<file path="config.mk">
export PLATFORM = ihp-sg13g2
export DESIGN_NAME = mem_port_arbiter
export DESIGN_NICKNAME = d
export VERILOG_FILES = /design/src/rtl/mem_port_arbiter.sv
export SDC_FILE = /design/constraint.sdc
export NUM_CORES = 1
export LEC_CHECK = 0
export ABC_AREA = 1
export BUFFER_PORTS_ARGS = -buffer_cell sg13g2_buf_2
export CAP_MARGIN = 20
export CORE_MARGIN = 20
export CORE_UTILIZATION = 47
export DETAILED_ROUTE_END_ITERATION = 7
export GPL_ROUTABILITY_DRIVEN = 0
export GPL_TIMING_DRIVEN = 1
export HOLD_SLACK_MARGIN = 0.03
export PLACE_DENSITY = 0.84
export RECOVER_POWER = 100
export SYNTH_ARGS = -nofsm -noshare
export SYNTH_HDL_FRONTEND = slang
export SYNTH_SLANG_ARGS = --single-unit
</file>
<file path="constraint.sdc">
create_clock -name clk -period 1.4 [get_ports clk]
set_clock_uncertainty 0.15 [all_clocks]
set_input_delay 0.14 -clock clk [delete_from_list [all_inputs] [get_ports clk]]
set_output_delay 0.14 -clock clk [all_outputs]
set_load 0.005 [all_outputs]
</file>
<file path="src/rtl/mem_port_arbiter.sv">
// mem_port_arbiter: shares one RAM port between instruction fetch and load/store,
// one transaction in flight. Define MEM_ARB_TIMEOUT_EN to build the WAIT watchdog.
module mem_port_arbiter #(
  parameter int unsigned ADDR_W         = 32,
  parameter int unsigned DATA_W         = 32,
  parameter int unsigned MAX_DSTREAK    = 3,
  parameter int unsigned TIMEOUT_CYCLES = 255
) (
  input  logic              clk,
  input  logic              rst,
  input  logic              if_req,
  input  logic [ADDR_W-1:0] if_addr,
  output logic [DATA_W-1:0] if_rdata,
  output logic              if_valid,
  input  logic              d_req,
  input  logic              d_we,
  input  logic [3:0]        d_wstrb,
  input  logic [ADDR_W-1:0] d_addr,
  input  logic [DATA_W-1:0] d_wdata,
  output logic [DATA_W-1:0] d_rdata,
  output logic              d_valid,
  output logic              ram_en,
  output logic              ram_we,
  output logic [3:0]        ram_wstrb,
  output logic [ADDR_W-1:0] ram_addr,
  output logic [DATA_W-1:0] ram_wdata,
  input  logic [DATA_W-1:0] ram_rdata,
  input  logic              ram_ack,
  output logic              mem_busy,
  output logic              err
);

  typedef enum logic [1:0] {IDLE, IF_WAIT, D_WAIT} state_t;

  localparam int unsigned SW = $clog2(MAX_DSTREAK + 1);
  localparam logic [SW-1:0] STREAK_MAX = SW'(MAX_DSTREAK);

  state_t        state, state_nxt;
  logic [SW-1:0] streak;
  logic          if_elig, d_elig;
  logic          grant_d, grant_if;
  logic          done, abort;
  logic          timeout_hit;

  always_ff @(posedge clk) begin
    if (rst) state <= IDLE;
    else     state <= state_nxt;
  end

  // A requester whose valid is pulsing is still holding its old request; mask it.
  always_comb begin
    if_elig   = if_req && !if_valid;
    d_elig    = d_req && !d_valid;
    grant_d   = 1'b0;
    grant_if  = 1'b0;
    done      = 1'b0;
    abort     = 1'b0;
    state_nxt = state;
    case (state)
      IDLE: begin
        grant_d  = d_elig && !(if_elig && streak == STREAK_MAX);
        grant_if = !grant_d && if_elig;
        if (grant_d)       state_nxt = D_WAIT;
        else if (grant_if) state_nxt = IF_WAIT;
      end
      IF_WAIT, D_WAIT: begin
        done  = ram_ack;
        abort = !ram_ack && timeout_hit;
        if (done || abort) state_nxt = IDLE;
      end
      default: state_nxt = IDLE;
    endcase
  end

  always_ff @(posedge clk) begin
    if (rst) begin
      ram_en    <= 1'b0;
      ram_we    <= 1'b0;
      ram_wstrb <= '0;
      ram_addr  <= '0;
      ram_wdata <= '0;
      if_rdata  <= '0;
      d_rdata   <= '0;
      if_valid  <= 1'b0;
      d_valid   <= 1'b0;
      streak    <= '0;
    end else begin
      ram_en   <= 1'b0;
      if_valid <= 1'b0;
      d_valid  <= 1'b0;
      if (state == IDLE) begin
        if (grant_d && if_req) begin
          if (streak != STREAK_MAX) streak <= streak + 1'b1;
        end else if (grant_if || !if_req) begin
          streak <= '0;
        end
        if (grant_d) begin
          ram_en    <= 1'b1;
          ram_addr  <= d_addr;
          ram_we    <= d_we;
          ram_wstrb <= d_wstrb;
          ram_wdata <= d_wdata;
        end else if (grant_if) begin
          ram_en    <= 1'b1;
          ram_addr  <= if_addr;
          ram_we    <= 1'b0;
          ram_wstrb <= '0;
        end
      end
      if (done || abort) begin
        ram_we    <= 1'b0;
        ram_wstrb <= '0;
        if (state == IF_WAIT) begin
          if_rdata <= abort ? '0 : ram_rdata;
          if_valid <= 1'b1;
        end else begin
          // Stores keep the last load result; an aborted access returns zero.
          if (abort)        d_rdata <= '0;
          else if (!ram_we) d_rdata <= ram_rdata;
          d_valid <= 1'b1;
        end
      end
    end
  end

  assign mem_busy = (state != IDLE);

`ifdef MEM_ARB_TIMEOUT_EN
  localparam int unsigned WW = $clog2(TIMEOUT_CYCLES + 1);

  logic [WW-1:0] wd;
  logic          err_q;

  assign timeout_hit = (wd == WW'(TIMEOUT_CYCLES - 1));
  assign err         = err_q;

  always_ff @(posedge clk) begin
    if (rst) begin
      wd    <= '0;
      err_q <= 1'b0;
    end else begin
      if (state == IDLE)  wd <= '0;
      else if (!ram_ack)  wd <= wd + 1'b1;
      if (abort) err_q <= 1'b1;
    end
  end
`else
  assign timeout_hit = 1'b0;
  assign err         = 1'b0;
`endif

endmodule

</file>
-- Yosys cells after proc, flatten, opt, wreduce, memory -nomap -nowiden
Cells that the tools add are included.
- add/subtract/negate cells: 1
- eq/ne operators: 7
- muxes and demuxes: 20
- bitwise gates (word level): 4
- reductions and logical operators: 26
- operators by type and width (operator ; number):
    2-to-1 mux 32 bit ; 2
    2-to-1 mux 2 bit ; 6
    2-to-1 mux 1 bit ; 9
    2-to-1 mux 4 bit ; 2
    AND reduction 2 bit ; 4
    OR reduction 2 bit ; 4
    logical AND 1 bit ; 6
    AND reduction 3 bit ; 2
    nonzero test 2 bit ; 3
    zero test 1 bit ; 5
    equality test 2 bit, second input constant ; 2
    != test 2 bit, second input constant ; 2
    NOT 1 bit ; 4
    case mux 2 bit (2 select lines) ; 1
    != test 3 bit, second input constant ; 1
    adder 2 x 1 -> 2 bit, second input constant ; 1
    equality test 2 x 1 -> 1 bit, second input constant ; 1
    zero test 2 bit ; 1
    != test 2 x 1 -> 1 bit, second input constant ; 1
    logical OR 1 bit ; 1
- bits in registers: 140
- input bits: 138
- logic and storage cells: 69

-- Longest topological paths before layout
Gate-level depths: netlist of run 1.
- word-level depth: 11
- mapped depth: 9
- mapped depth without buffers: 8

-- Worst setup path before layout of run 1
Ideal clock, no wire load.
- path type: register to register
- start: register state[1]
- end: register ram_wdata[22]
- setup time: 0.119 ns
- arrival: 0.814 ns
- setup slack: 0.317 ns
- cell stages (with the launch flop): 9
- path buffers: 2
- cells stage by stage: dfrbpq_1 nor2_2 inv_2 nor3_2 inv_2 buf_8 buf_4 nor2_1 nor2_1
- cells in the longest elaborated chain, start to end: 3
- RTL lines (item ; RTL line ; source):
    start, declared ; 38 ; state_t state, state_nxt;
    start signal, assigned ; 47 ; else state <= state_nxt;
    zero test 2 bit * ; 59, 91 ;
    2-to-1 mux 1 bit ; 59 ; case (state)
    AND reduction 2 bit (no source line) * ; -- ;
    end signal, assigned ; 102 ; ram_wdata <= d_wdata;
    end, declared ; 26 ; output logic [DATA_W-1:0] ram_wdata,
Mark *: on every way between the ends. The rest lies on a longest branch, timed or not.
A chain may end at the register's enable or synchronous reset.

-- Worst setup path after layout of run 1
- start: input port if_req
- end: register ram_wdata[29]
- cells in the longest elaborated chain, start to end: 6
- RTL lines (item ; RTL line ; source):
    start, declared ; 11 ; input logic if_req,
    logical AND 1 bit ; 52 ; if_elig = if_req && !if_valid;
    logical AND 1 bit ; 61 ; grant_d = d_elig && !(if_elig && streak == STREAK_MAX);
    zero test 1 bit ; 61 ;
    logical AND 1 bit ; 61 ;
    2-to-1 mux 1 bit ; 59 ;
    AND reduction 2 bit (no source line) ; -- ;
No other way between the ends.

==> flow_summary.json, run 1 <==
{
  "worstSetupPathType": "input pin to register",
  "totalWireLength_um": 39500,
  "clock-sinks": 140,
  "first_pass_iters": 5,
  "crit_buf_inv": 6,
  "drt_iter0_drc": 661,
  "grt_max_degree": 17,
  "antenna_cells": 0,
  "yosysSeqAreaShare": 0.615,
  "hp-class": "register to register",
  "wl_metal3_um": 16200,
  "htreeDepth": 5,
  "violations": "fanout limit",
  "routed-via-count": 7391,
  "taps": 0,
  "arrival_ns": 1.42,
  "crit_required_ns": 1.47,
  "io_pins": 276,
  "path_clk_slew_ns": 0.02,
  "placeableCoreArea_um2": 23200,
  "grt_pass1_wl_um": 57600,
  "final_core_util": 0.804,
  "dpl.hpwl_um": 23200,
  "critPathMaxFanout": 8,
  "die_w_um": 194,
  "port_buffers": 274,
  "path_cells": "dlygate4sd3_1, buf_2, nand2_2, nor2_2, nor3_2, buf_8, inv_2, buf_4, buf_2, nor2_1, nor2_1",
  "clock_latency_ns": 0.36,
  "maxCapViolations": 0,
  "cp-start-kind": "input pin",
  "metal4WireLength_um": 3020,
  "finalSetupTns_ns": 0,
  "leakagePower_nw": 477,
  "die_h_um": 194,
  "avgSynthCellArea_um2": 16.8,
  "initial_core_util": 0.480,
  "syn2layout_area_growth_pct": 67.4,
  "via_per_inst": 5.62,
  "gr-total-overflow": 0,
  "endpoint_kind": "register",
  "syn_area_um2": 11200,
  "fmax_mhz": 739,
  "crit_family": "buffers and inverters",
  "rsz0062_at_grt": "no",
  "cts_tree": "done",
  "grt_pass1_vias": 7289,
  "synth-simple-area-share": 0.162,
  "maxSlewHeadroom": 0.847,
  "route.detailed.drc": 0,
  "grt_usage": 0.140,
  "finalCritPeriodShare": 0.967,
  "layout-drive-gt1-share": 0.186,
  "drv_slew": 0,
  "root_buffer": "buf_8",
  "hold_violations": 0,
  "status": "complete, but fails checks",
  "drv_fanout": 1,
  "numCtsBuffers": 49,
  "synth-xor-area-share": 0,
  "syn_inst": 665,
  "cts_buffer_depth": 3,
  "dieArea_um2": 37600,
  "nNetsFinal": 1443,
  "worst_path_largest_cell_delay_ns": 0.37,
  "row_count": 40,
  "wl_per_cell_um": 30.0,
  "antenna_found_initial": 0,
  "ys_ff_latch": 140,
  "setup_viol": 0,
  "synth_mux_area_frac": 0,
  "synth-compound-area-share": 0.140,
  "wl_metal2_um": 20300,
  "worstMarginPinSlew_ns": 0.383,
  "drtAntennaViolNets": 0,
  "peakVddDrop_mv": 10.4,
  "synth_comb_area_leader": "simple AND/OR/NAND/NOR gates",
  "cp_slowest_cell": "dlygate4sd3_1",
  "period_needed_ns": 1.35,
  "yosysUniqueCellTypes": 21,
  "power.density_nw_per_um2": 656,
  "yosysWarnings": 1
}
[report_power, final]
group          total [mW]  switching, mW  internal, mW
Combinational        1.38          0.730         0.654
Sequential           5.96          0.128          5.83
Clock                4.89           1.48          3.41
[registers in the layout, summed over array words and instances (netlist names)]
| name | cells |
|---|---|
| ram_wdata | 32 |
| if_valid | 1 |
| ram_addr | 32 |
| ram_en | 1 |
| ram_we | 1 |
| d_rdata | 32 |
| state | 2 |
| d_valid | 1 |
| ram_wstrb | 4 |
| streak | 2 |
| if_rdata | 32 |
[cell type report]
| class | count | area, um^2 |
|---|---|---|
| multi-input combinational | 398 | 3410 |
| clock inverter | 12 | 65.3 |
| inverter | 78 | 430 |
| timing repair buffer | 497 | 5370 |
| tie | 141 | 1020 |
| clock buffer | 49 | 1500 |
| sequential | 140 | 6860 |
| fill | 821 | 4560 |
[Yosys cell counts]
cell | n | area share
a21oi_1 | 35 | 0.028
buf_2 | 22 | 0.018
nand2_1 | 47 | 0.031
buf_1 | 17 | 0.011
inv_2 | 2 | 0.0013
nor2b_1 | 1 | 0.00081
dfrbpq_1 | 140 | 0.62
nor3_2 | 1 | 0.0015
nor2_2 | 4 | 0.0039
inv_1 | 76 | 0.037
a21oi_2 | 1 | 0.0013
nand2b_1 | 1 | 0.00081
nor2_1 | 104 | 0.068
buf_4 | 3 | 0.0039
buf_8 | 5 | 0.011
tiehi | 1 | 0.00065
nand3_1 | 5 | 0.0041
nor3_1 | 65 | 0.053
tielo | 1 | 0.00065
o21ai_1 | 129 | 0.10
a22oi_1 | 5 | 0.0049
[layout by cell type (no fill, tap or decap), drive strengths merged]
cell / n
buf: 408
tiehi: 140
tielo: 1
dfrbpq: 140
nand3: 5
nand2: 47
o21ai: 129
a22oi: 5
nor3: 66
inv: 90
nor2b: 1
nor2: 108
dlygate4sd3: 138
a21oi: 36
nand2b: 1
[stage by stage]
step,instances,instance area [um^2],hold WS (ns),total power [mW],worst slack (ns)
floorplan,804,12200,0.0427,6.45,0.317
global placement,1113,15000,0.124,7.01,0.128
global route,1315,18700,0.160,12.6,0.00404
detailed placement,1113,15000,0.126,7.04,0.0742
CTS,1312,18800,0.134,12.1,0.0610
finish,1315,18700,0.134,12.2,0.0469
[repair_timing]
item                       4_1_cts  5_1_grt
setup buffers                    0        3
setup endpoints to repair        0       96
gates resized for setup          0       23
hold endpoints to repair       139        0
hold buffers                   138        0
[per-layer routing]
layer   vias up  global-route usage  share of wire
Metal3      442               0.198           0.41
Metal2     3506               0.368           0.51
Metal1     3435                   -              -
Metal4        8              0.0148          0.076
Metal5        -                   0        0.00084
[worst register-to-register path: stages (launching register included)]
cell and delay, ns:
dfrbpq_1 0.18, inv_1 0.05, nand2_2 0.08, nor2_2 0.09, nor3_2 0.06, buf_8 0.08, inv_2 0.05, buf_4 0.12
buf_2 0.14, nor2_1 0.06, nor2_1 0.11
[worst paths after layout]
kind	endpoint	slack [ns]	cells past startpoint	startpoint
worst max-delay path	ram_wdata[29]	0.05	11	if_req
worst min-delay path	d_rdata[27]	0.13	2	d_rdata[27]
worst max register to register	ram_wdata[29]	0.08	10	if_valid
worst min register to register	d_rdata[27]	0.13	2	d_rdata[27]
[logic make-up after synthesis]
group	count (synthesis)
AO/OA/AOI/OAI	170
buffers and inverters	125
flip-flops	140
other	2
AND/OR/NAND/NOR	228
(Power assumes the default switching activity.)
==> run 2, diff against run 1 <==
--- a/config.mk
+++ b/config.mk
@@ -5,7 +5,6 @@
 export SDC_FILE = /design/constraint.sdc
 export NUM_CORES = 1
 export LEC_CHECK = 0
-export ABC_AREA = 1
 export BUFFER_PORTS_ARGS = -buffer_cell sg13g2_buf_2
 export CAP_MARGIN = 20
 export CORE_MARGIN = 20
@@ -14,7 +13,7 @@
 export GPL_ROUTABILITY_DRIVEN = 0
 export GPL_TIMING_DRIVEN = 1
 export HOLD_SLACK_MARGIN = 0.03
-export PLACE_DENSITY = 0.84
+export PLACE_DENSITY = 0.82
 export RECOVER_POWER = 100
 export SYNTH_ARGS = -nofsm -noshare
 export SYNTH_HDL_FRONTEND = slang
==> flow_summary.json, run 2 <==
{
  "io_pins": 276,
  "period_needed_ns": 1.39,
  "hold_violations": 0,
  "synth-xor-area-share": 0.00122,
  "grt_usage": 0.127,
  "hp-class": "register to register",
  "clock-sinks": 140,
  "drtAntennaViolNets": 0,
  "path_clk_slew_ns": 0.03,
  "initial_core_util": 0.483,
  "yosysWarnings": 1,
  "pwr-share-clk": 0.410,
  "finalCritPeriodShare": 0.991,
  "final_cell_count_no_fill": 1303,
  "synth-compound-area-share": 0.116,
  "grt-busiest-layer": "Metal2",
  "holdPathStages": 2,
  "syn_inst": 645,
  "die_h_um": 199,
  "cts_buffer_depth": 3,
  "synth_common_cells": "dfrbpq_1, a21oi_1, nand2_1, nor3_1, nand3_1",
  "synth_ff_type": "dfrbpq_1",
  "antenna_found_initial": 0,
  "p_int_mw": 9.74,
  "synth-simple-area-share": 0.207,
  "die_w_um": 199,
  "leakagePower_nw": 523,
  "cts_tree": "done",
  "port_buffers": 274,
  "dpl.cell_count": 1095,
  "grt_pass1_wl_um": 55600,
  "numCtsBuffers": 49,
  "row_count": 41,
  "yosysSeqAreaShare": 0.576,
  "maxCapViolations": 0,
  "synth_mux_area_frac": 0,
  "cp-start-kind": "register",
  "final_common_cell": "buf_1",
  "grt.metal2_usage": 0.334,
  "dpl.hpwl_um": 25100,
  "ys_ff_latch": 140,
  "gr-total-overflow": 0,
  "crit_required_ns": 1.45,
  "totalWireLength_um": 39200,
  "taps": 0,
  "clock_latency_ns": 0.37,
  "arrival_ns": 1.44,
  "fin_hold_ws_ns": 0.145,
  "endpoint_kind": "register",
  "synth_comb_area_leader": "simple AND/OR/NAND/NOR gates",
  "syn_area_um2": 11900,
  "seq_power_share": 0.487,
  "yosys.area.top_type": "dfrbpq_1",
  "route.detailed.drc": 0,
  "first_pass_iters": 4,
  "drv_fanout": 1,
  "p_sw_frac": 0.184,
  "root_buffer": "buf_8",
  "worstMarginPinSlew_ns": 0.280,
  "setup_viol": 0,
  "drv_slew": 0,
  "avgSynthCellArea_um2": 18.4,
  "r2r_cells": 7,
  "p_switching_mw": 2.20,
  "grt.metal3_usage": 0.178,
  "peakVddDrop_mv": 8.91,
  "power_frac_comb": 0.103,
  "antenna_cells": 0,
  "violations": "fanout limit",
  "wl_per_cell_um": 30.1,
  "grt_max_degree": 17,
  "grt_pass1_vias": 7254,
  "reg2reg_slack_ns": 0.01,
  "syn2layout_area_growth_pct": 59.8,
  "synth_area_leaders": "dfrbpq_1, a21oi_1, nor3_1, nand2_1, buf_8",
  "synth.most_common_cell": "dfrbpq_1",
  "via_per_inst": 5.69,
  "final_core_util": 0.772,
  "htreeDepth": 5,
  "dieArea_um2": 39600,
  "routed-via-count": 7419,
  "synth_top_cell_area_share": 0.576,
  "maxSlewHeadroom": 0.888,
  "nNetsFinal": 1431,
  "yosysUniqueCellTypes": 32,
  "fmax_mhz": 721,
  "critPathMaxFanout": 7,
  "layout-drive-gt1-share": 0.196,
  "status": "complete, but fails checks",
  "nFillCells": 1003,
  "power.density_nw_per_um2": 627,
  "final_cell_mix": "buf_1, buf_2, dfrbpq_1, tiehi, dlygate4sd3_1",
  "worstSetupPathType": "register to register",
  "placeableCoreArea_um2": 24600,
  "use_metal4": 0.0147,
  "drt_iter0_drc": 549
}
[run 2: kinds of logic (layout without fill, tap and decap cells)]
| kind of cell | after synthesis | count (layout) |
|---|---|---|
| xor+xnor | 1 | 1 |
| flops | 140 | 140 |
| simple gates | 260 | 260 |
| buf+inv | 99 | 618 |
| compound gates | 143 | 143 |
| other cells | 2 | 141 |
[run 2: repair_timing]
action,CTS,global route
hold buffers,137,0
hold endpoints to repair,139,0
gates resized for setup,0,11
setup buffers,0,10
setup endpoints to repair,0,41
[run 2: path summary, 6_finish.rpt]
check                   from            to
hold reg to reg   d_rdata[7]    d_rdata[7]
setup reg to reg    state[1]  ram_addr[31]
setup / recovery    state[1]  ram_addr[31]
hold / removal    d_rdata[7]    d_rdata[7]
[run 2: cell type report]
type                            instances  area, um^2  share of cell area
Sequential cell                       140        6860               0.361
Clock inverter                         12        65.3             0.00343
Timing Repair Buffer                  521        5500               0.289
Inverter                               36         201              0.0106
Tie cell                              141        1020              0.0538
Clock buffer                           49        1500              0.0791
Multi-Input combinational cell        404        3860               0.203
[run 2: metrics by stage]
stage	total power [mW]	instance area, um^2	setup TNS [ns]	setup WS [ns]
finish	11.9	19000	0	0.0121
floorplan	6.35	12900	0	0.257
global placement	6.75	15300	0	0.104
detailed placement	6.79	15300	0	0.0679
global route	12.2	19000	-0.0668	-0.0335
CTS	11.9	19200	0	0.0568
[run 2: critical path: stages, from the launching register on]
cell and delay [ns]:
dfrbpq_1 0.20, nor2_2 0.13, inv_4 0.06, a21oi_2 0.18, buf_1 0.14, buf_1 0.12, nor2_1 0.06, nor4_1 0.19
[run 2: power groups by stage]
stage / clock network (mW) / logic (mW) / registers, mW
after CTS: 4.89 / 1.18 / 5.81
final: 4.90 / 1.23 / 5.81
after global placement: 0 / 0.912 / 5.84
after detailed placement: 0 / 0.934 / 5.85
after global routing: 5.09 / 1.31 / 5.83
after floorplan: 0 / 0.519 / 5.83
[run 2: layer usage]
| metal | vias to the layer above | share of wire | wire length, um |
|---|---|---|---|
| Metal2 | 3493 | 0.52 | 20500 |
| Metal5 | - | 0.0010 | 40 |
| Metal1 | 3519 | - | - |
| Metal3 | 397 | 0.40 | 15800 |
| Metal4 | 10 | 0.074 | 2890 |
==> run 3, diff against run 2 <==
--- a/config.mk
+++ b/config.mk
@@ -5,15 +5,18 @@
 export SDC_FILE = /design/constraint.sdc
 export NUM_CORES = 1
 export LEC_CHECK = 0
+export ABC_CLOCK_PERIOD_IN_PS = 1400
 export BUFFER_PORTS_ARGS = -buffer_cell sg13g2_buf_2
 export CAP_MARGIN = 20
+export CELL_PAD_IN_SITES_DETAIL_PLACEMENT = 1
+export CELL_PAD_IN_SITES_GLOBAL_PLACEMENT = 1
 export CORE_MARGIN = 20
-export CORE_UTILIZATION = 47
+export CORE_UTILIZATION = 39
 export DETAILED_ROUTE_END_ITERATION = 7
 export GPL_ROUTABILITY_DRIVEN = 0
 export GPL_TIMING_DRIVEN = 1
 export HOLD_SLACK_MARGIN = 0.03
-export PLACE_DENSITY = 0.82
+export PLACE_DENSITY = 0.87
 export RECOVER_POWER = 100
 export SYNTH_ARGS = -nofsm -noshare
 export SYNTH_HDL_FRONTEND = slang
==> constraint.sdc (replaced) <==
create_clock -name clk -period 1.4 [get_ports clk]
set_clock_uncertainty 0.15 [all_clocks]
set_input_delay 0.14 -clock clk [delete_from_list [all_inputs] [get_ports clk]]
set_output_delay 0.14 -clock clk [all_outputs]
set_load 0.1 [all_outputs]
==> flow_summary.json, run 3 (same netlist as run 2, synthesis figures left out) <==
{
  "worstSetupPathType": "register to register",
  "first_pass_iters": 4,
  "r2r_cells": 6,
  "initial_core_util": 0.401,
  "nNetsFinal": 1433,
  "hp-class": "input pin to register",
  "reg2reg_slack_ns": 0.06,
  "dpl.cell_count": 1095,
  "rr_endpoint": "ram_wdata[25]",
  "drt_iter0_drc": 575,
  "fmax_mhz": 745,
  "drv_fanout": 1,
  "endpoint_kind": "register",
  "root_buffer": "buf_8",
  "crit_required_ns": 1.50,
  "cts_tree": "done",
  "setup_viol": 0,
  "htreeDepth": 5,
  "clock_latency_ns": 0.38,
  "gr-total-overflow": 0,
  "worstMarginPinSlew_ns": 0.251,
  "final_cell_count_no_fill": 1305,
  "totalWireLength_um": 46900,
  "clock-sinks": 140,
  "finalCritPeriodShare": 0.958,
  "finalSetupTns_ns": 0,
  "drtAntennaViolNets": 0,
  "place_ws_ns": 0.00953,
  "crit_path_end": "ram_wdata[25]",
  "path_clk_slew_ns": 0.03,
  "grt_max_degree": 17,
  "antenna_cells": 0,
  "layout-drive-gt1-share": 0.315,
  "violations": "fanout limit",
  "cts_buffer_depth": 3,
  "worst_slack_ns": 0.0581,
  "dpl.hpwl_um": 27400,
  "syn2layout_area_growth_pct": 62.4,
  "rsz0062_at_grt": "yes",
  "route.detailed.drc": 0,
  "dieArea_um2": 46100,
  "routed-via-count": 7700,
  "via_per_inst": 5.90,
  "peakVddDrop_mv": 13.0,
  "final_common_cell": "buf_2",
  "grt_pass1_vias": 7888,
  "die_h_um": 215,
  "grt_usage": 0.133,
  "cp-start-kind": "register",
  "critPathMaxFanout": 8,
  "wl_per_cell_um": 35.9,
  "maxCapViolations": 0,
  "antenna_found_initial": 0,
  "hold_violations": 0,
  "row_count": 45,
  "numCtsBuffers": 49,
  "leakagePower_nw": 665,
  "power.density_nw_per_um2": 672,
  "maxSlewHeadroom": 0.900,
  "arrival_ns": 1.44,
  "final_core_util": 0.652,
  "status": "complete, but fails checks",
  "placeableCoreArea_um2": 29600,
  "port_buffers": 274,
  "taps": 0,
  "r2r-start": "if_valid",
  "die_w_um": 215,
  "cp-startpoint": "if_valid",
  "io_pins": 276,
  "period_needed_ns": 1.34,
  "final_cell_mix": "buf_2, dfrbpq_1, tiehi",
  "grt_pass1_wl_um": 66600,
  "drv_slew": 0
}
[run 3: cell types whose count changed in the layout (fill, tap and decap cells not counted), moves of 2 or more]
cell | previous run | this run
buf_8 | 42 | 38
buf_1 | 212 | 67
buf_2 | 156 | 303
nor4_2 | 15 | 17
nor2b_1 | 6 | 4
a21oi_1 | 70 | 68
nor4_1 | 18 | 16
a21oi_2 | 3 | 5
nor2b_2 | 0 | 2
buf_4 | 7 | 10
[run 3: final cells by class]
type / instances / area (um^2)
fillers: 1898 / 10300
flip-flops and latches: 140 / 6860
repair buffers: 523 / 5750
multi-input cells: 404 / 3910
clock buffers: 49 / 1500
tie cells: 141 / 1020
inverters: 36 / 207
clock inverters: 12 / 65.3
[run 3: worst min path at each step]
stage / startpoint / endpoint / slack (ns) / depth (start not counted)
5_1_grt: if_req / ram_addr[19] / 0.15 / 6
3_3_place_gp: d_rdata[23] / d_rdata[23] / 0.13 / 2
3_5_place_dp: d_rdata[7] / d_rdata[7] / 0.14 / 2
2_1_floorplan: ram_rdata[0] / d_rdata[0] / 0.1 / 2
6_report: if_req / ram_addr[19] / 0.13 / 6
4_1_cts: if_req / ram_addr[5] / 0.12 / 6
[run 3: metrics by stage]
stage | area, um^2 | power, mW | hold slack [ns]
finish | 19300 | 13.0 | 0.133
global placement | 15300 | 7.56 | 0.135
CTS | 19100 | 12.8 | 0.115
global route | 19300 | 13.3 | 0.149
detailed placement | 15300 | 7.60 | 0.139
floorplan | 12900 | 7.15 | 0.0958
[run 3: repair_timing]
action	4_1_cts	5_1_grt
setup endpoints to repair	1	105
resized for setup	1	25
pin swaps	0	5
setup buffers	0	11
hold buffers	138	0
endpoints found under the hold margin	139	0
[run 3: critical path: stages, from the launching register on]
cell	delay (ns)
dfrbpq_1	0.23
nor2b_2	0.11
and3_1	0.18
buf_2	0.16
buf_4	0.15
o21ai_1	0.12
a21oi_2	0.11
[run 3: where the power goes]
part | total [mW] | switching, mW | internal [mW]
combinational | 2.14 | 1.46 | 0.672
clock | 5.03 | 1.61 | 3.41
sequential | 5.82 | 0.104 | 5.72
[run 3: per-layer routing]
layer   vias to the layer above  wire length, um  global-route usage
Metal1                     3532                -                   -
Metal2                     3785            25700               0.364
Metal3                      379            17500               0.172
Metal4                        4             3630              0.0208
Metal5                        -               51                   0
